File: config.mk
export PLATFORM = ihp-sg13g2
export DESIGN_NAME = qdrc_cmd_sched
export DESIGN_NICKNAME = d
export VERILOG_FILES = /design/src/rtl/qdrc_sched_pkg.sv /design/src/rtl/qdrc_sync_fifo.sv /design/src/rtl/qdrc_cmd_sched.sv
export SDC_FILE = /design/constraint.sdc
export NUM_CORES = 2
export LEC_CHECK = 0
export ABC_AREA = 0
export BUFFER_PORTS_ARGS = -buffer_cell sg13g2_buf_2
export CORE_UTILIZATION = 33
export DETAILED_ROUTE_END_ITERATION = 10
export GPL_ROUTABILITY_DRIVEN = 0
export PLACE_DENSITY = 0.49
export SYNTH_ARGS = -nofsm -noshare
export SYNTH_HDL_FRONTEND = slang
export SYNTH_SLANG_ARGS = --single-unit
export TNS_END_PERCENT = 20
File: constraint.sdc
create_clock -name clk0 -period 1.62 [get_ports clk0]
set_input_delay 0.081 -clock clk0 [delete_from_list [all_inputs] [get_ports clk0]]
set_output_delay 0.081 -clock clk0 [all_outputs]
set_load 0.01 [all_outputs]
File: src/rtl/qdrc_sched_pkg.sv
// Shared constants and record-width helpers for the QDR command scheduler.
package qdrc_sched_pkg;

  localparam logic GNT_WR = 1'b0;
  localparam logic GNT_RD = 1'b1;

  localparam int unsigned QDR_LATENCY = 10;

  localparam int unsigned DEF_DATA_WIDTH = 36;
  localparam int unsigned DEF_ADDR_WIDTH = 21;
  localparam int unsigned DEF_TAG_WIDTH  = 4;

  // Record widths: write request {addr,data}, read request {addr,tag}, response {tag,data}
  function automatic int unsigned wr_req_w(input int unsigned aw, input int unsigned dw);
    return aw + 2 * dw;
  endfunction

  function automatic int unsigned rd_req_w(input int unsigned aw, input int unsigned tw);
    return aw + tw;
  endfunction

  function automatic int unsigned rsp_w(input int unsigned tw, input int unsigned dw);
    return tw + 2 * dw;
  endfunction

  localparam int unsigned WR_REQ_W = wr_req_w(DEF_ADDR_WIDTH, DEF_DATA_WIDTH);
  localparam int unsigned RD_REQ_W = rd_req_w(DEF_ADDR_WIDTH, DEF_TAG_WIDTH);
  localparam int unsigned RSP_W    = rsp_w(DEF_TAG_WIDTH, DEF_DATA_WIDTH);

endpackage

File: src/rtl/qdrc_sync_fifo.sv
// Synchronous FIFO with first-word-fall-through head and registered storage.
module qdrc_sync_fifo #(
  parameter int unsigned WIDTH = 8,
  parameter int unsigned DEPTH = 8
) (
  input  logic             clk,
  input  logic             rst_n,
  input  logic             push,
  input  logic [WIDTH-1:0] push_data,
  input  logic             pop,
  output logic [WIDTH-1:0] head_c,
  output logic             full_c,
  output logic             empty_c
);

  localparam int unsigned PTR_W = $clog2(DEPTH);

  logic [PTR_W:0]   wr_ptr_q, wr_ptr_d;
  logic [PTR_W:0]   rd_ptr_q, rd_ptr_d;
  logic [WIDTH-1:0] mem_q [DEPTH];
  logic [WIDTH-1:0] mem_d [DEPTH];
  logic             push_ok;
  logic             pop_ok;

  // Extra pointer MSB distinguishes full from empty when indices match
  assign empty_c = (wr_ptr_q == rd_ptr_q);
  assign full_c  = (wr_ptr_q[PTR_W] != rd_ptr_q[PTR_W]) &&
                   (wr_ptr_q[PTR_W-1:0] == rd_ptr_q[PTR_W-1:0]);
  assign head_c  = mem_q[rd_ptr_q[PTR_W-1:0]];

  assign push_ok = push && !full_c;
  assign pop_ok  = pop && !empty_c;

  always_comb begin
    mem_d    = mem_q;
    wr_ptr_d = wr_ptr_q;
    rd_ptr_d = rd_ptr_q;
    if (push_ok) begin
      mem_d[wr_ptr_q[PTR_W-1:0]] = push_data;
      wr_ptr_d = wr_ptr_q + (PTR_W+1)'(1);
    end
    if (pop_ok) begin
      rd_ptr_d = rd_ptr_q + (PTR_W+1)'(1);
    end
  end

  always_ff @(posedge clk or negedge rst_n) begin
    if (!rst_n) begin
      wr_ptr_q <= '0;
      rd_ptr_q <= '0;
      for (int i = 0; i < int'(DEPTH); i++) begin
        mem_q[i] <= '0;
      end
    end else begin
      wr_ptr_q <= wr_ptr_d;
      rd_ptr_q <= rd_ptr_d;
      mem_q    <= mem_d;
    end
  end

endmodule

File: src/rtl/qdrc_cmd_sched.sv
// Buffers user write/read requests, arbitrates them onto the shared-address
// QDR strobe interface and returns tagged read data.
module qdrc_cmd_sched
  import qdrc_sched_pkg::*;
#(
  parameter int unsigned DATA_WIDTH      = 36,
  parameter int unsigned ADDR_WIDTH      = 21,
  parameter int unsigned TAG_WIDTH       = 4,
  parameter int unsigned FIFO_DEPTH      = 8,
  parameter int unsigned MAX_OUTSTANDING = 16
) (
  input  logic                    clk0,
  input  logic                    reset_n,
  input  logic                    phy_rdy,
  input  logic                    wr_valid,
  output logic                    wr_ready,
  input  logic [ADDR_WIDTH-1:0]   wr_addr,
  input  logic [2*DATA_WIDTH-1:0] wr_data,
  input  logic                    rd_valid,
  output logic                    rd_ready,
  input  logic [ADDR_WIDTH-1:0]   rd_addr,
  input  logic [TAG_WIDTH-1:0]    rd_tag,
  output logic                    rsp_valid,
  output logic [TAG_WIDTH-1:0]    rsp_tag,
  output logic [2*DATA_WIDTH-1:0] rsp_data,
  output logic                    rsp_err,
  output logic                    usr_wr_strb,
  output logic                    usr_rd_strb,
  output logic [ADDR_WIDTH-1:0]   usr_addr,
  output logic [2*DATA_WIDTH-1:0] usr_wr_data,
  input  logic [2*DATA_WIDTH-1:0] usr_rd_data,
  input  logic                    usr_rd_dvld
);

  localparam int unsigned UW    = 2 * DATA_WIDTH;
  localparam int unsigned WR_W  = wr_req_w(ADDR_WIDTH, DATA_WIDTH);
  localparam int unsigned RD_W  = rd_req_w(ADDR_WIDTH, TAG_WIDTH);
  localparam int unsigned CNT_W = $clog2(MAX_OUTSTANDING) + 1;

  logic [WR_W-1:0]      wr_head;
  logic [RD_W-1:0]      rd_head;
  logic [TAG_WIDTH-1:0] tag_head;
  logic                 wr_full, wr_empty;
  logic                 rd_full, rd_empty;
  logic                 tag_full, tag_empty;
  logic                 wr_elig, rd_elig;
  logic                 gnt_wr, gnt_rd;
  logic                 ret_ok;

  logic                  last_grant_q, last_grant_d;
  logic [CNT_W-1:0]      outstanding_q, outstanding_d;
  logic                  usr_wr_strb_q, usr_wr_strb_d;
  logic                  usr_rd_strb_q, usr_rd_strb_d;
  logic [ADDR_WIDTH-1:0] usr_addr_q, usr_addr_d;
  logic [UW-1:0]         usr_wr_data_q, usr_wr_data_d;
  logic                  rsp_valid_q, rsp_valid_d;
  logic [TAG_WIDTH-1:0]  rsp_tag_q, rsp_tag_d;
  logic [UW-1:0]         rsp_data_q, rsp_data_d;
  logic                  rsp_err_q, rsp_err_d;

  assign wr_ready = !wr_full;
  assign rd_ready = !rd_full;

  qdrc_sync_fifo #(.WIDTH(WR_W), .DEPTH(FIFO_DEPTH)) u_wr_fifo (
    .clk       (clk0),
    .rst_n     (reset_n),
    .push      (wr_valid && wr_ready),
    .push_data ({wr_addr, wr_data}),
    .pop       (gnt_wr),
    .head_c    (wr_head),
    .full_c    (wr_full),
    .empty_c   (wr_empty)
  );

  qdrc_sync_fifo #(.WIDTH(RD_W), .DEPTH(FIFO_DEPTH)) u_rd_fifo (
    .clk       (clk0),
    .rst_n     (reset_n),
    .push      (rd_valid && rd_ready),
    .push_data ({rd_addr, rd_tag}),
    .pop       (gnt_rd),
    .head_c    (rd_head),
    .full_c    (rd_full),
    .empty_c   (rd_empty)
  );

  qdrc_sync_fifo #(.WIDTH(TAG_WIDTH), .DEPTH(MAX_OUTSTANDING)) u_tag_fifo (
    .clk       (clk0),
    .rst_n     (reset_n),
    .push      (gnt_rd),
    .push_data (rd_head[TAG_WIDTH-1:0]),
    .pop       (usr_rd_dvld),
    .head_c    (tag_head),
    .full_c    (tag_full),
    .empty_c   (tag_empty)
  );

  // Eligibility uses the outstanding count registered at the start of the cycle
  assign wr_elig = !wr_empty && phy_rdy;
  assign rd_elig = !rd_empty && phy_rdy && !tag_full &&
                   (outstanding_q < CNT_W'(MAX_OUTSTANDING));
  assign ret_ok  = usr_rd_dvld && !tag_empty;

  always_comb begin
    gnt_wr = 1'b0;
    gnt_rd = 1'b0;
    if (wr_elig && rd_elig) begin
      if (last_grant_q == GNT_RD) gnt_wr = 1'b1;
      else                        gnt_rd = 1'b1;
    end else if (wr_elig) begin
      gnt_wr = 1'b1;
    end else if (rd_elig) begin
      gnt_rd = 1'b1;
    end
  end

  always_comb begin
    last_grant_d  = last_grant_q;
    outstanding_d = outstanding_q;
    usr_wr_strb_d = gnt_wr;
    usr_rd_strb_d = gnt_rd;
    usr_addr_d    = usr_addr_q;
    usr_wr_data_d = usr_wr_data_q;
    rsp_valid_d   = ret_ok;
    rsp_tag_d     = rsp_tag_q;
    rsp_data_d    = rsp_data_q;
    rsp_err_d     = rsp_err_q || (usr_rd_dvld && tag_empty);

    if (gnt_wr) begin
      usr_addr_d    = wr_head[WR_W-1:UW];
      usr_wr_data_d = wr_head[UW-1:0];
      last_grant_d  = GNT_WR;
    end else if (gnt_rd) begin
      usr_addr_d    = rd_head[RD_W-1:TAG_WIDTH];
      last_grant_d  = GNT_RD;
    end

    // Simultaneous issue and return leave the count unchanged
    case ({gnt_rd, ret_ok})
      2'b10:   outstanding_d = outstanding_q + CNT_W'(1);
      2'b01:   outstanding_d = outstanding_q - CNT_W'(1);
      default: outstanding_d = outstanding_q;
    endcase

    if (ret_ok) begin
      rsp_tag_d  = tag_head;
      rsp_data_d = usr_rd_data;
    end
  end

  always_ff @(posedge clk0 or negedge reset_n) begin
    if (!reset_n) begin
      last_grant_q  <= GNT_RD;
      outstanding_q <= '0;
      usr_wr_strb_q <= 1'b0;
      usr_rd_strb_q <= 1'b0;
      usr_addr_q    <= '0;
      usr_wr_data_q <= '0;
      rsp_valid_q   <= 1'b0;
      rsp_tag_q     <= '0;
      rsp_data_q    <= '0;
      rsp_err_q     <= 1'b0;
    end else begin
      last_grant_q  <= last_grant_d;
      outstanding_q <= outstanding_d;
      usr_wr_strb_q <= usr_wr_strb_d;
      usr_rd_strb_q <= usr_rd_strb_d;
      usr_addr_q    <= usr_addr_d;
      usr_wr_data_q <= usr_wr_data_d;
      rsp_valid_q   <= rsp_valid_d;
      rsp_tag_q     <= rsp_tag_d;
      rsp_data_q    <= rsp_data_d;
      rsp_err_q     <= rsp_err_d;
    end
  end

  assign usr_wr_strb = usr_wr_strb_q;
  assign usr_rd_strb = usr_rd_strb_q;
  assign usr_addr    = usr_addr_q;
  assign usr_wr_data = usr_wr_data_q;
  assign rsp_valid   = rsp_valid_q;
  assign rsp_tag     = rsp_tag_q;
  assign rsp_data    = rsp_data_q;
  assign rsp_err     = rsp_err_q;

endmodule
; Word-level counts from Yosys, hierarchy flattened
; Index checks and enable logic that the tools add are counted.
[totals]
output_inout_bits = 175
ff_bits = 1213
input_bits = 196
word_cells = 142
[classes]
mux = 30
n_bitwise = 6
n_reduce_logical = 29
order_cmp = 10
add_sub_neg = 8
n_eq_ne = 11
[op_table]
columns = op, count
row1 = bitwise mux 744 bit, 1
row2 = binary-select mux 93 bit (select 3 bit), 1
row3 = demux 93 bit (select 3 bit), 1
row4 = 2-to-1 mux 93 bit, 3
row5 = bitwise mux 200 bit, 1
row6 = binary-select mux 25 bit (select 3 bit), 1
row7 = demux 25 bit (select 3 bit), 1
row8 = 2-to-1 mux 25 bit, 3
row9 = bitwise mux 64 bit, 1
row10 = 2-to-1 mux 21 bit, 2
row11 = logical AND 1 bit, 20
row12 = "adder 4 x 1 -> 4 bit, second input constant", 4
row13 = binary-select mux 4 bit (select 4 bit), 1
row14 = demux 4 bit (select 4 bit), 1
row15 = ">= comparator 4 bit, second input constant", 4
row16 = NOT 3 -> 4 bit, 4
row17 = "adder 5 x 1 -> 5 bit, second input constant", 3
row18 = == test 4 bit, 3
row19 = 2-to-1 mux 4 bit, 3
row20 = ">= comparator 5 bit, second input constant", 2
row21 = NOT 4 -> 5 bit, 2
row22 = one-hot mux 5 bit (2 select lines), 1
row23 = 2-to-1 mux 1 bit, 9
row24 = "less-than comparator 4 x 1 -> 1 bit, second input constant", 2
row25 = 11 further kinds, 20

; Depth between registers and ports, before layout
[logic_depth]
depth_word = 10
mapped_depth = 12
depth_no_buf = 6

; Hierarchy
; Synthesis repeated with hierarchy kept, for this count alone.
[unflattened]
cells_unflattened = 3395
hier_area_um2 = 100048.8
[modules_own_cells]
columns = mod, cells_per_inst, n_inst, seq_area_each_um2, area_each_um2
row1 = qdrc_sync_fifo at u_wr_fifo, 2067, 1, 36839.6, 62636.7
row2 = qdrc_sync_fifo at u_rd_fifo, 600, 1, 10189.7, 17812.0
row3 = qdrc_cmd_sched, 454, 1, 8769.0, 12892.3
row4 = qdrc_sync_fifo at u_tag_fifo, 274, 1, 3625.2, 6707.8

; Worst setup path before layout
; No wires, ideal clock.
[synth_path]
path_type = register to register
start = register u_rd_fifo.rd_ptr_q[0]
end = register u_rd_fifo.mem_q[29] (netlist name)
path_buffers = 5
slack_ns = 0.207
arrival_time_ns = 1.291
period_less_slack_ns = 1.413
stages_incl_launch_ff = 12
path_cell_list = dfrbpq_1 -> buf_8 -> xor2_1 -> or4_1 -> buf_2 -> nand2_2 -> or2_1 -> buf_4 -> nor3_1 -> buf_4 -> buf_8 -> mux2_1
[synth_between]
elab_chain_cells = 5
[synth_lines]
columns = item, line
row1 = from (decl), qdrc_sync_fifo.sv:19  ; logic [PTR_W:0] rd_ptr_q, rd_ptr_d;
row2 = from (signal assigned), qdrc_sync_fifo.sv:56  ; rd_ptr_q <= rd_ptr_d;
row3 = == test 3 bit *, qdrc_sync_fifo.sv:28  ; (wr_ptr_q[PTR_W-1:0] == rd_ptr_q[PTR_W-1:0]);
row4 = logical AND 1 bit *, qdrc_sync_fifo.sv:27  ; assign full_c = (wr_ptr_q[PTR_W] != rd_ptr_q[PTR_W]) &&
row5 = logical NOT 1 bit *, qdrc_cmd_sched.sv:62  ; assign rd_ready = !rd_full;
row6 = named net rd_ready, qdrc_cmd_sched.sv:20  ; output logic rd_ready,
row7 = logical AND 1 bit, qdrc_cmd_sched.sv:78  ; .push (rd_valid && rd_ready),
row8 = logical AND 1 bit *, qdrc_sync_fifo.sv:31  ; assign push_ok = push && !full_c;
row9 = to (signal assigned), qdrc_sync_fifo.sv:57  ; mem_q <= mem_d;
row10 = to (decl), qdrc_sync_fifo.sv:20  ; logic [WIDTH-1:0] mem_q [DEPTH];
; Mark *: on every way through the listed nets, which the timed path passes. The rest lies on a longest branch.
; A chain may end at the register's enable or synchronous reset.

; Worst setup path in the final report
[layout_path]
start = register u_wr_fifo.wr_ptr_q[0]
end = register u_wr_fifo.mem_q[94] (netlist name)
[layout_between]
elab_chain_cells = 6
elab_cells_between_ends = 12
[layout_lines]
columns = item, line
row1 = from (decl), qdrc_sync_fifo.sv:18  ; logic [PTR_W:0] wr_ptr_q, wr_ptr_d;
row2 = from (signal assigned), qdrc_sync_fifo.sv:55  ; wr_ptr_q <= wr_ptr_d;
row3 = NOT 3 -> 4 bit (implied by the code), qdrc_sync_fifo.sv:39  ; mem_d[wr_ptr_q[PTR_W-1:0]] = push_data;
row4 = >= comparator 4 bit (implied by the code) / less-than comparator 4 x 1 -> 1 bit (equally long branches), qdrc_sync_fifo.sv:39
row5 = logical AND 1 bit (implied by the code), qdrc_sync_fifo.sv:39
row6 = 2-to-1 mux 93 bit (implied by the code), qdrc_sync_fifo.sv:39
row7 = demux 93 bit (select 3 bit), qdrc_sync_fifo.sv:39
row8 = bitwise mux 744 bit, qdrc_sync_fifo.sv:39
row9 = to (signal assigned), qdrc_sync_fifo.sv:57
row10 = to (decl), qdrc_sync_fifo.sv:20
; Several ways; a longest one is shown, not always the timed one.

==> summary.md <==
| Metric | Value |
|---|---|
| Worst-path clk slew | `30 ps` |
| Yosys cell types | `35` |
| Starting Density | `33.3%` |
| Post-Synthesis Cell Area | `99500 um2` |
| Sink Count | `1213` |
| Hold Vio Cnt, Final | `0` |
| Crit-path max FO | `6` |
| DRT Wirelength | `202 mm` |
| Synthesis-to-finish area growth | `20.6%` |
| Core area | `299000 um2` |
| Clk Latency, worst-skew pair | `430 ps` |
| Yosys reg bits | `1213` |
| Worst EP arrival | `1910 ps` |
| First-pass GRT wire length | `296 mm` |
| Layout fillers | `17000` |
| Status | `complete, but fails checks` |
| Leakage power | `12300 nW` |
| Tcrit/Tclk final | `98.1%` |
| Vias in the first global route | `36000` |
| Required time of the worst setup path | `1940 ps` |
| Routed Antenna Nets | `0` |
| Slew @ Worst Pin | `404 ps` |
| CTS H-Tree Depth | `5` |
| F_max | `0.629 GHz` |
| GRT Total Usage | `7.50%` |
| CP endpoint kind | `flip-flop` |
| Syn Area/Cell | `28.1 um2` |
| Net Count, Synth | `3738` |
| Endpoints failing setup | `0` |
| Setup Skew | `11.9 ps` |
| Layout cell share with drive strength beyond 1 | `22.1%` |
| Failing checks | `fanout limit` |
| Slew headroom | `83.9%` |
| Setup TNS | `0 ps` |
| CTS tree | `built` |
| Num CTS Buffers | `201` |
| CP Class | `reg -> reg` |
| Peak VDD IR | `13.6 mV` |
| Rows | `144` |
| Routed len/inst | `43.5 um` |
| Total power draw | `131 mW` |
| Number of DRC markers in iteration 0 | `981` |
| Max-fanout violation count | `1` |
| Vias per cell | `6.69` |
| Sequential share of the synthesized area | `59.7%` |
| Initial antenna violation count | `7` |
| DP HPWL | `145 mm` |
| Synth warnings | `1` |
| First-pass detailed-route iteration total | `4` |
| Post-Synthesis Cells | `3542` |
| Final hold slack | `202 ps` |
| CTS root buf | `buf_16` |
| Number of port buffers | `370` |
| Tmin final | `1590 ps` |
| CTS max path bufs | `4` |
| Tapcell count | `0` |
| Die Y | `584 um` |
| Slew Viols, Final | `0` |
| Worst hold-check path type | `in -> reg` |
| Via count | `31000` |
| Pin count of the biggest net entering global routing | `17` |
| Critical path launch point type | `flip-flop` |
| Die Footprint | `341000 um2` |
| Die Wd | `584 um` |
| MaxCap Viol Count | `0` |
| Ant. Diodes | `0` |
| DRC violations left | `0` |
| RSZ-0062 raised after global routing | `yes` |
| IO Count | `371` |
| PD cells | `1090 nW/um2` |
| Layout Nets | `4830` |
| GRT overflow | `0` |
[path summary, 6_finish.rpt]
check | start | end | slack (ps) | depth (start not counted)
max | u_wr_fifo.wr_ptr_q[0] | u_wr_fifo.mem_q[94] | 30 | 10
max reg2reg | u_wr_fifo.wr_ptr_q[0] | u_wr_fifo.mem_q[94] | 30 | 10
min in group asynchronous | reset_n | u_wr_fifo.mem_q[741] | 350 | 3
min reg2reg | outstanding_q[4] | outstanding_q[4] | 270 | 1
min | usr_rd_data[12] | rsp_data[12] | 200 | 3
max in group asynchronous | reset_n | u_wr_fifo.mem_q[496] | 580 | 6
[sequential cells by signal (all words and copies together), names as in the netlist, 5 cells and up]
signal	cells
u_tag_fifo.wr_ptr_q	5
u_tag_fifo.mem_q	64
u_tag_fifo.rd_ptr_q	5
usr_wr_data	72
rsp_data	72
u_wr_fifo.mem_q	744
usr_addr	21
outstanding_q	5
u_rd_fifo.mem_q	200
[cell usage in the layout (no fill, tap or decap), types with 5 or more instances in the layout]
| master | instances |
|---|---|
| nor2b_1 | 82 |
| o21ai_1 | 26 |
| nand2_1 | 12 |
| nand2b_1 | 25 |
| buf_1 | 342 |
| dlygate4sd3_1 | 195 |
| nor3_2 | 5 |
| nand4_1 | 10 |
| buf_2 | 512 |
| a22oi_1 | 9 |
| xor2_1 | 14 |
| nand3_1 | 24 |
| nor2_1 | 67 |
| a21oi_1 | 166 |
| dfrbpq_1 | 1211 |
| xnor2_1 | 29 |
| a21o_1 | 5 |
| mux2_1 | 1123 |
| buf_4 | 87 |
| mux4_1 | 252 |
| a21oi_2 | 10 |
| buf_8 | 131 |
| nand2_2 | 7 |
| inv_1 | 10 |
| nor2_2 | 32 |
| buf_16 | 234 |
[area by class of cell]
cell class	instances	area, um2	area share (%)
clock inverter	2	12.7	0.0106
sequential	1213	59400	49.5
multi-input combinational	1917	35300	29.4
inverter	9	49.0	0.0408
clock buffer	209	9480	7.90
timing repair buffer	1292	15800	13.2
[critical path, stage by stage (launching register included)]
cell and delay, ps:
dfrbpq_2 190, xnor2_1 110, buf_1 90, nand4_1 60, nand2_2 70, or2_2 170, nor3_2 210, buf_4 200
buf_8 110, buf_1 110, mux2_1 160
[through the flow]
step / cell area (um2) / setup WS (ps) / utilization (%) / std cells
finish: 120000 / 30.3 / 40.2 / 4642
global route: 120000 / -116 / 40.2 / 4642
CTS: 118000 / -63.7 / 39.7 / 4614
detailed placement: 106000 / -272 / 35.4 / 4197
global placement: 106000 / -192 / 35.4 / 4194
floorplan: 99500 / 207 / - / 3542
[layer usage]
| layer | wire (um) | global-route usage, % | up-vias |
|---|---|---|---|
| Metal1 | - | - | 16200 |
| Metal2 | 101000 | 16.7 | 14700 |
| Metal3 | 99500 | 13.5 | 116 |
| Metal4 | 794 | 0 | 4 |
| Metal5 | 47 | 0 | - |
[logic make-up after synthesis]
group	Yosys count	synth area share, %
AOI/OAI and AO/OA	218	2.04
xor gates and xnor gates	43	0.627
buffers and inverters	412	5.05
DFF	1213	59.7
muxes	1375	30.1
and+or+nand+nor	281	2.43
[synthesized netlist by cell type, drive strengths merged]
master     n  share of area (%)
or2        3              0.027
a221oi     2              0.029
mux2    1123                 20
nand2b    25               0.23
or4        2              0.029
nand2     19               0.15
nand3     24               0.22
nor4       2              0.033
and3       2              0.026
nor2b     82               0.75
or3        1              0.013
mux4     252                9.7
nor2      99               0.72
a21o       5              0.064
a21oi    176                1.6
a22oi      9              0.098
xor2      14               0.20
and4       1              0.015
inv        9              0.049
and2       4              0.038
xnor2     29               0.42
dfrbpq  1213                 60
nor3       7              0.078
o21ai     26               0.24
nand4     10               0.11
buf      403                5.0
[report_power, final]
part           switching [mW]  internal [mW]  total, mW
clock network            9.54           18.8       28.3
logic                    14.3           23.2       37.5
registers                4.97           60.5       65.4
total                    28.8            102        131
[timing repair]
item,CTS,global route
endpoints found under the hold margin,1035,0
pin swaps,12,14
setup endpoints to repair,313,394
hold buffers,195,0
setup buffers,11,28
resized for setup,15,186
Note: power is estimated with default switching activity, not from simulation.
